$ cat src/rtl/led_event_scheduler.sv
// led_event_scheduler
//   Owns the two RGB indicator LEDs of the chip dispenser. In IDLE the
//   free-running flasher pattern passes straight through; error, dispense
//   and coin events pre-empt it with priority ERROR > DISPENSE > COIN > IDLE.
//
// Ports
//   clk          system clock
//   reset        synchronous, active-high reset
//   flash_rgb1   {r,g,b} idle pattern for LED1
//   flash_rgb2   {r,g,b} idle pattern for LED2
//   req_error    level, high while a fault exists
//   req_dispense one-cycle pulse per chip dispensed
//   req_coin     one-cycle pulse per coin accepted
//   led_rgb1     {r,g,b} drive for LED1, active-high
//   led_rgb2     {r,g,b} drive for LED2, active-high
//   busy         high in any state other than IDLE
//   active_src   0=IDLE, 1=COIN, 2=DISPENSE, 3=ERROR
module led_event_scheduler #(
  parameter int unsigned BLINK_TICKS     = 12500000,
  parameter int unsigned DISPENSE_BLINKS = 3,
  parameter int unsigned COIN_HOLD_TICKS = 25000000,
  parameter int unsigned CNT_W           = 27
) (
  input  logic       clk,
  input  logic       reset,
  input  logic [2:0] flash_rgb1,
  input  logic [2:0] flash_rgb2,
  input  logic       req_error,
  input  logic       req_dispense,
  input  logic       req_coin,
  output logic [2:0] led_rgb1,
  output logic [2:0] led_rgb2,
  output logic       busy,
  output logic [1:0] active_src
);

  localparam int unsigned BLK_W = (DISPENSE_BLINKS > 1) ? $clog2(DISPENSE_BLINKS) : 1;

  localparam logic [CNT_W-1:0] BLINK_LAST = CNT_W'(BLINK_TICKS - 1);
  localparam logic [CNT_W-1:0] COIN_LAST  = CNT_W'(COIN_HOLD_TICKS - 1);
  localparam logic [BLK_W-1:0] BLK_LAST   = BLK_W'(DISPENSE_BLINKS - 1);

  typedef enum logic [1:0] {
    IDLE     = 2'd0,
    COIN     = 2'd1,
    DISPENSE = 2'd2,
    ERROR    = 2'd3
  } state_t;

  state_t           state, state_n;
  logic [CNT_W-1:0] cnt, cnt_n;
  logic             phase, phase_n;
  logic [BLK_W-1:0] blk, blk_n;
  logic             pend_d, pend_d_n;
  logic             pend_c, pend_c_n;
  logic             decide;
  logic             load;

  always_ff @(posedge clk) begin
    if (reset) begin
      state  <= IDLE;
      cnt    <= '0;
      phase  <= 1'b0;
      blk    <= '0;
      pend_d <= 1'b0;
      pend_c <= 1'b0;
    end else begin
      state  <= state_n;
      cnt    <= cnt_n;
      phase  <= phase_n;
      blk    <= blk_n;
      pend_d <= pend_d_n;
      pend_c <= pend_c_n;
    end
  end

  // A pend flag is consumed when its state is (re)entered, so it only holds
  // requests that still need a future run: pulses arriving during a run cause
  // exactly one replay, and an ERROR pre-emption re-arms the interrupted one.
  always_comb begin
    state_n  = state;
    cnt_n    = cnt + 1'b1;
    phase_n  = phase;
    blk_n    = blk;
    pend_d_n = pend_d | req_dispense;
    pend_c_n = pend_c | req_coin;
    decide   = 1'b0;
    load     = 1'b0;

    case (state)
      IDLE: begin
        cnt_n  = '0;
        decide = 1'b1;
      end
      COIN: begin
        if (cnt == COIN_LAST) decide = 1'b1;
      end
      DISPENSE: begin
        if (cnt == BLINK_LAST) begin
          cnt_n   = '0;
          phase_n = ~phase;
          if (phase) begin
            if (blk == BLK_LAST) decide = 1'b1;
            else                 blk_n  = blk + 1'b1;
          end
        end
      end
      ERROR: begin
        if (cnt == BLINK_LAST) begin
          cnt_n   = '0;
          phase_n = ~phase;
        end
        decide = 1'b1;
      end
      default: ;
    endcase

    if (req_error) begin
      if (state != ERROR) begin
        state_n = ERROR;
        load    = 1'b1;
      end
      if (state == DISPENSE) pend_d_n = 1'b1;
      if (state == COIN)     pend_c_n = 1'b1;
    end else if (decide) begin
      load = 1'b1;
      if (pend_d_n) begin
        state_n  = DISPENSE;
        pend_d_n = 1'b0;
      end else if (pend_c_n) begin
        state_n  = COIN;
        pend_c_n = 1'b0;
      end else begin
        state_n  = IDLE;
      end
    end

    if (load) begin
      cnt_n   = '0;
      phase_n = 1'b0;
      blk_n   = '0;
    end
  end

  always_comb begin
    led_rgb1   = flash_rgb1;
    led_rgb2   = flash_rgb2;
    busy       = (state != IDLE);
    active_src = state;
    case (state)
      COIN: begin
        led_rgb1 = 3'b001;
        led_rgb2 = 3'b001;
      end
      DISPENSE: begin
        led_rgb1 = phase ? 3'b000 : 3'b010;
        led_rgb2 = phase ? 3'b000 : 3'b010;
      end
      ERROR: begin
        led_rgb1 = phase ? 3'b000 : 3'b100;
        led_rgb2 = phase ? 3'b100 : 3'b000;
      end
      default: ;
    endcase
  end

endmodule

$ cat config.mk
export PLATFORM = ihp-sg13g2
export DESIGN_NAME = led_event_scheduler
export DESIGN_NICKNAME = d
export VERILOG_FILES = /design/src/rtl/led_event_scheduler.sv
export SDC_FILE = /design/constraint.sdc
export NUM_CORES = 1
export LEC_CHECK = 0
export ABC_AREA = 1
export BUFFER_PORTS_ARGS = -buffer_cell sg13g2_buf_2
export CORE_UTILIZATION = 42
export CTS_CLUSTER_DIAMETER = 50
export DETAILED_ROUTE_END_ITERATION = 6
export GPL_TIMING_DRIVEN = 0
export PLACE_DENSITY_LB_ADDON = 0.3
export SLEW_MARGIN = 20
export SYNTH_ARGS = -nofsm -noshare
export SYNTH_HDL_FRONTEND = slang
export SYNTH_SLANG_ARGS = --single-unit
$ cat constraint.sdc
create_clock -name clk -period 4.9 [get_ports clk]
set_clock_uncertainty 0.1 [all_clocks]
set_input_delay 1.225 -clock clk [delete_from_list [all_inputs] [get_ports clk]]
set_output_delay 1.225 -clock clk [all_outputs]
set_load 0.1 [all_outputs]
* After elaboration in Yosys (flattened, before gate mapping)
Index checks and enable logic that the tools add are counted. Widths: inputs -> output; s select.
Storage, ports and cells: register bits after elaboration 34, bits of input ports 11, output and inout port bits 9
Operators by class: add/subtract/negate cells 2, equal/unequal tests 8, muxes and demuxes 27, bitwise logic cells 4, reduce and logical (&&, ||, !) cells 9
Operators with widths (number):
- $pmux 27 s2 | 1
- $add 27x1->27 const B | 1
- $eq 27x24->1 const B | 1
- $eq 27x25->1 const B | 1
- $mux 27 | 1
- $pmux 3 s3 | 2
- $mux 1 | 15
- $mux 2 | 5
- $eq 2x2->1 const B | 3
- $mux 3 | 2
- $reduce_or 2->1 | 3
- $reduce_and 2->1 | 2
- $reduce_and 4->1 | 1
- $reduce_bool 2->1 | 2
- $pmux 1 s3 | 1
- $add 2x1->2 const B | 1
- $eq 2x1->1 const B | 1
- $logic_not 2->1 | 1
- $ne 2x1->1 const B | 1
- $ne 2x2->1 const B | 1
- $not 1->1 | 2
- $or 1x1->1 | 2

* Depth between registers and ports, before layout
depth in word-level cells 8, mapped depth 13

* Worst setup path before layout
OpenSTA, ideal clock, no wires.
path type input port to output port, start point input port flash_rgb1[1], end point output port led_rgb1[1], data arrival time 1993 ps, required time 3575 ps, path slack 1582 ps, cell stages on the path 2, cell sequence inv_1 o21ai_1
On the way: longest elaborated chain between the ends 1
Ends and longest elaborated chain:
- start, declared | RTL line 26 | input logic [2:0] flash_rgb1,
- $pmux 3 s3 | RTL line 150 | case (state)
- end, declared | RTL line 31 | output logic [2:0] led_rgb1,
Every way passes these cells.

* Worst setup path after layout
start point input port flash_rgb2[2], end point output port led_rgb2[2]
On the way: longest elaborated chain between the ends 1
Ends and longest elaborated chain:
- start, declared | RTL line 27 | input logic [2:0] flash_rgb2,
- $pmux 3 s3 | RTL line 150
- end, declared | RTL line 32 | output logic [2:0] led_rgb2,
Every way passes these cells.

==> impl_metrics.xml <==
<?xml version="1.0" encoding="UTF-8"?>
<metrics>
  <group name="yosys">
    <metric name="post-synth-top-area-fraction" unit="%">52.7</metric>
    <metric name="synth.yosys.seq_area_share" unit="%">52.7</metric>
    <metric name="postSynth.topFlopCell" unit="">dfrbpq_1</metric>
    <metric name="synth_top_cells_by_count" unit="">nor2_1 (43), inv_1 (38), dfrbpq_1 (34), nor3_1 (28), nand2_1 (19)</metric>
    <metric name="syn-mean-instance-area" unit="µm²">14.6</metric>
    <metric name="synth.most_common_cell" unit="">nor2_1</metric>
    <metric name="yosys-top-cells-area" unit="">dfrbpq_1 (53%), nor2_1 (9.9%), nor3_1 (8.0%)</metric>
    <metric name="yosys_warnings" unit="">1</metric>
    <metric name="synth_seq_cells" unit="">34</metric>
    <metric name="synth_area_leader_cell" unit="">dfrbpq_1</metric>
    <metric name="yosys.cell_types.count" unit="">23</metric>
    <metric name="syn_area" unit="µm²">3160</metric>
    <metric name="post_synth_inst_count" unit="">217</metric>
  </group>
  <group name="power">
    <metric name="static-leakage-power" unit="nW">225</metric>
    <metric name="p_seq_share" unit="%">64.8</metric>
    <metric name="power_internal" unit="mW">0.463</metric>
    <metric name="power.switching_fraction" unit="%">21.2</metric>
    <metric name="switching_power" unit="mW">0.125</metric>
    <metric name="power_density" unit="nW/µm²">157</metric>
    <metric name="p_clk_share" unit="%">24.3</metric>
    <metric name="ir_worst_vdd" unit="mV">0.901</metric>
    <metric name="power.combinational.fraction" unit="%">11.0</metric>
  </group>
  <group name="die">
    <metric name="top_ports" unit="">20</metric>
    <metric name="initial_core_util" unit="%">44.0</metric>
    <metric name="chipHeight" unit="µm">122</metric>
    <metric name="placement_rows" unit="">22</metric>
    <metric name="die_w" unit="µm">122</metric>
    <metric name="fp.dieArea" unit="µm²">14800</metric>
    <metric name="nWellTaps" unit="">0</metric>
    <metric name="core-area" unit="µm²">7190</metric>
  </group>
  <group name="critical_path">
    <metric name="critPathSlowestCell" unit="">buf_2</metric>
    <metric name="worstPathCellList" unit="">buf_2 &gt; nand2_1 &gt; o21ai_1 &gt; buf_2</metric>
    <metric name="timing_worst_setup_path_type" unit="">in -&gt; out</metric>
    <metric name="cp.required" unit="ps">3580</metric>
    <metric name="top_delay_family_on_crit_path" unit="">buffers and inverters</metric>
    <metric name="critical_path_peak_fanout" unit="">1</metric>
    <metric name="critical-path-max-stage-delay" unit="ps">250</metric>
    <metric name="worst-path-buf-inv" unit="">2</metric>
    <metric name="worst_path_most_repeated_cell" unit="">buf_2</metric>
    <metric name="critPathLaunchType" unit="">input port</metric>
    <metric name="capturing_element_type_of_the_critical_path" unit="">output port</metric>
    <metric name="arrival" unit="ps">1630</metric>
  </group>
  <group name="run_status">
    <metric name="run_status" unit="">complete, no violations</metric>
  </group>
  <group name="clocking">
    <metric name="clock_latency_at_the_later_pin_of_the_worst_skew_pair" unit="ps">230</metric>
    <metric name="worst_setup_hold_path_clk_slew" unit="ps">40</metric>
    <metric name="postCtsResizedCells" unit="">0</metric>
    <metric name="cts.sinks" unit="">34</metric>
    <metric name="tritoncts" unit="">built</metric>
    <metric name="cts_max_level" unit="">3</metric>
    <metric name="holdBufCountCts" unit="">0</metric>
    <metric name="post-cts-setup-buffer-count" unit="">0</metric>
    <metric name="clock_tree.buffer_depth" unit="">2</metric>
    <metric name="numCtsBuffers" unit="">9</metric>
    <metric name="cts_root_buffer" unit="">buf_4</metric>
  </group>
  <group name="grt">
    <metric name="grt_pass1_vias" unit="">1484</metric>
    <metric name="antenna_found_initial" unit="">0</metric>
    <metric name="grt_start_max_net_pins" unit="">9</metric>
    <metric name="grt_overflow" unit="">0</metric>
    <metric name="gr-usage-all-layers" unit="%">5.36</metric>
    <metric name="grt_first_pass_wirelength" unit="mm">8.60</metric>
  </group>
  <group name="timing">
    <metric name="worst_slew_margin_relative_to_its_limit" unit="%">89.7</metric>
    <metric name="final_worst_path_setup_slack" unit="ps">1950</metric>
    <metric name="number_of_max_fanout_violations_in_the_final_report" unit="">0</metric>
    <metric name="setup_viol" unit="">0</metric>
    <metric name="timing.final.hold_violations" unit="">0</metric>
    <metric name="achievable-frequency" unit="MHz">339</metric>
    <metric name="min_period" unit="ps">2950</metric>
    <metric name="tightestPinTransition" unit="ps">258</metric>
    <metric name="post-route-period-util" unit="%">60.2</metric>
    <metric name="unrepaired_setup_endpoints_after_global_routing" unit="">false</metric>
    <metric name="setup-tns-final" unit="ps">0</metric>
    <metric name="final-max-slew-violation-count" unit="">0</metric>
  </group>
  <group name="final_layout">
    <metric name="count_of_fill_cells_added_during_filler_insertion" unit="">420</metric>
    <metric name="drive_above_1_share" unit="%">12.2</metric>
    <metric name="antenna_cells_inserted" unit="">0</metric>
    <metric name="area_growth_syn_to_layout" unit="%">18.9</metric>
    <metric name="utilization" unit="%">52.3</metric>
    <metric name="stdcell_area" unit="µm²">3760</metric>
    <metric name="design.final.nets" unit="">294</metric>
  </group>
  <group name="placed_design">
    <metric name="numPortBuffers" unit="">19</metric>
    <metric name="place_ws" unit="ps">1950</metric>
    <metric name="hpwlAfterDp" unit="mm">3.99</metric>
    <metric name="place_congestion" unit="">0.436</metric>
    <metric name="postPlaceCellArea" unit="µm²">3590</metric>
  </group>
  <group name="hold_path">
    <metric name="class_of_the_tightest_hold_or_removal_check" unit="">reg -&gt; reg</metric>
  </group>
  <group name="routing">
    <metric name="drt_pass1_iterations" unit="">4</metric>
    <metric name="antenna_violating_nets_post_route" unit="">0</metric>
    <metric name="finalWirelength" unit="mm">5.15</metric>
    <metric name="post-route-drc-count" unit="">0</metric>
    <metric name="drt-wirelength-per-cell" unit="µm">18.0</metric>
    <metric name="detail_route.vias_per_cell" unit="">5.15</metric>
    <metric name="drt_first_iter_violations" unit="">56</metric>
    <metric name="vias" unit="">1477</metric>
  </group>
  <group name="run">
    <metric name="maxCapViolCount" unit="">0</metric>
  </group>
</metrics>
-- power by group through the flow --
stage	Combinational (mW)	Clock, mW	Sequential (mW)
global route	0.0690	0.160	0.381
finish	0.0645	0.143	0.381
detailed placement	0.0645	0	0.386
CTS	0.0645	0.148	0.381
global placement	0.0618	0	0.387
floorplan	0.0428	0	0.392
-- state kept, by name, summed over array words and instances, names as in the netlist --
name / count
active_src: 2
cnt: 27
pend_c: 1
pend_d: 1
phase: 1
blk: 2
-- path summary, 6_finish.rpt --
check	from	endpoint	slack [ps]	cells after the start
min	cnt[0]	cnt[0]	180	1
max	flash_rgb2[2]	led_rgb2[2]	1950	4
max reg2reg	cnt[0]	cnt[26]	2630	11
min reg2reg	cnt[0]	cnt[0]	180	1
-- routing by layer --
metal / vias up / wire, µm / track usage (%)
Metal3: 18 / 2350 / 8.01
Metal4: 0 / 48 / 0
Metal1: 829 / - / -
Metal2: 630 / 2750 / 14.1
Metal5: - / 0 / 0
-- placed cells by master (no fill, tap or decap), drive strengths merged --
master,count
tiehi,34
a21oi,8
nor2b,6
or2,1
and2,2
nor2,43
nand3b,3
buf,33
nand2b,1
nor4,3
a22oi,1
inv,44
nand4,7
nor3,32
o21ai,8
dfrbpq,34
and3,1
nand2,20
nand3,3
xnor2,3
-- area by class of cell --
| type | count | area [µm²] | share of cell area (%) |
|---|---|---|---|
| flip-flops and latches | 34 | 1670 | 44.3 |
| inverters | 38 | 207 | 5.50 |
| plain buffers | 2 | 14.5 | 0.386 |
| clock inverters | 6 | 32.7 | 0.869 |
| clock buffers | 9 | 131 | 3.48 |
| multi-input cells | 142 | 1270 | 33.7 |
| tie cells | 34 | 247 | 6.57 |
| repair buffers | 22 | 194 | 5.17 |
-- cell families after synthesis --
logic type	Yosys count	share of synthesized area [%]
AO/OA/AOI/OAI	17	4.94
AND/OR/NAND/NOR	122	33.8
buffers and inverters	40	7.00
flip-flops	34	52.7
other	1	0.230
XOR/XNOR	3	1.38
-- metrics by stage --
| step | instances | power [mW] | hold slack [ps] |
|---|---|---|---|
| floorplan | 250 | 0.434 | 159 |
| global placement | 269 | 0.448 | 174 |
| detailed placement | 272 | 0.450 | 177 |
| CTS | 287 | 0.594 | 190 |
| global route | 287 | 0.610 | 204 |
| finish | 287 | 0.588 | 184 |
No activity file was read; power rests on OpenSTA's default activity.
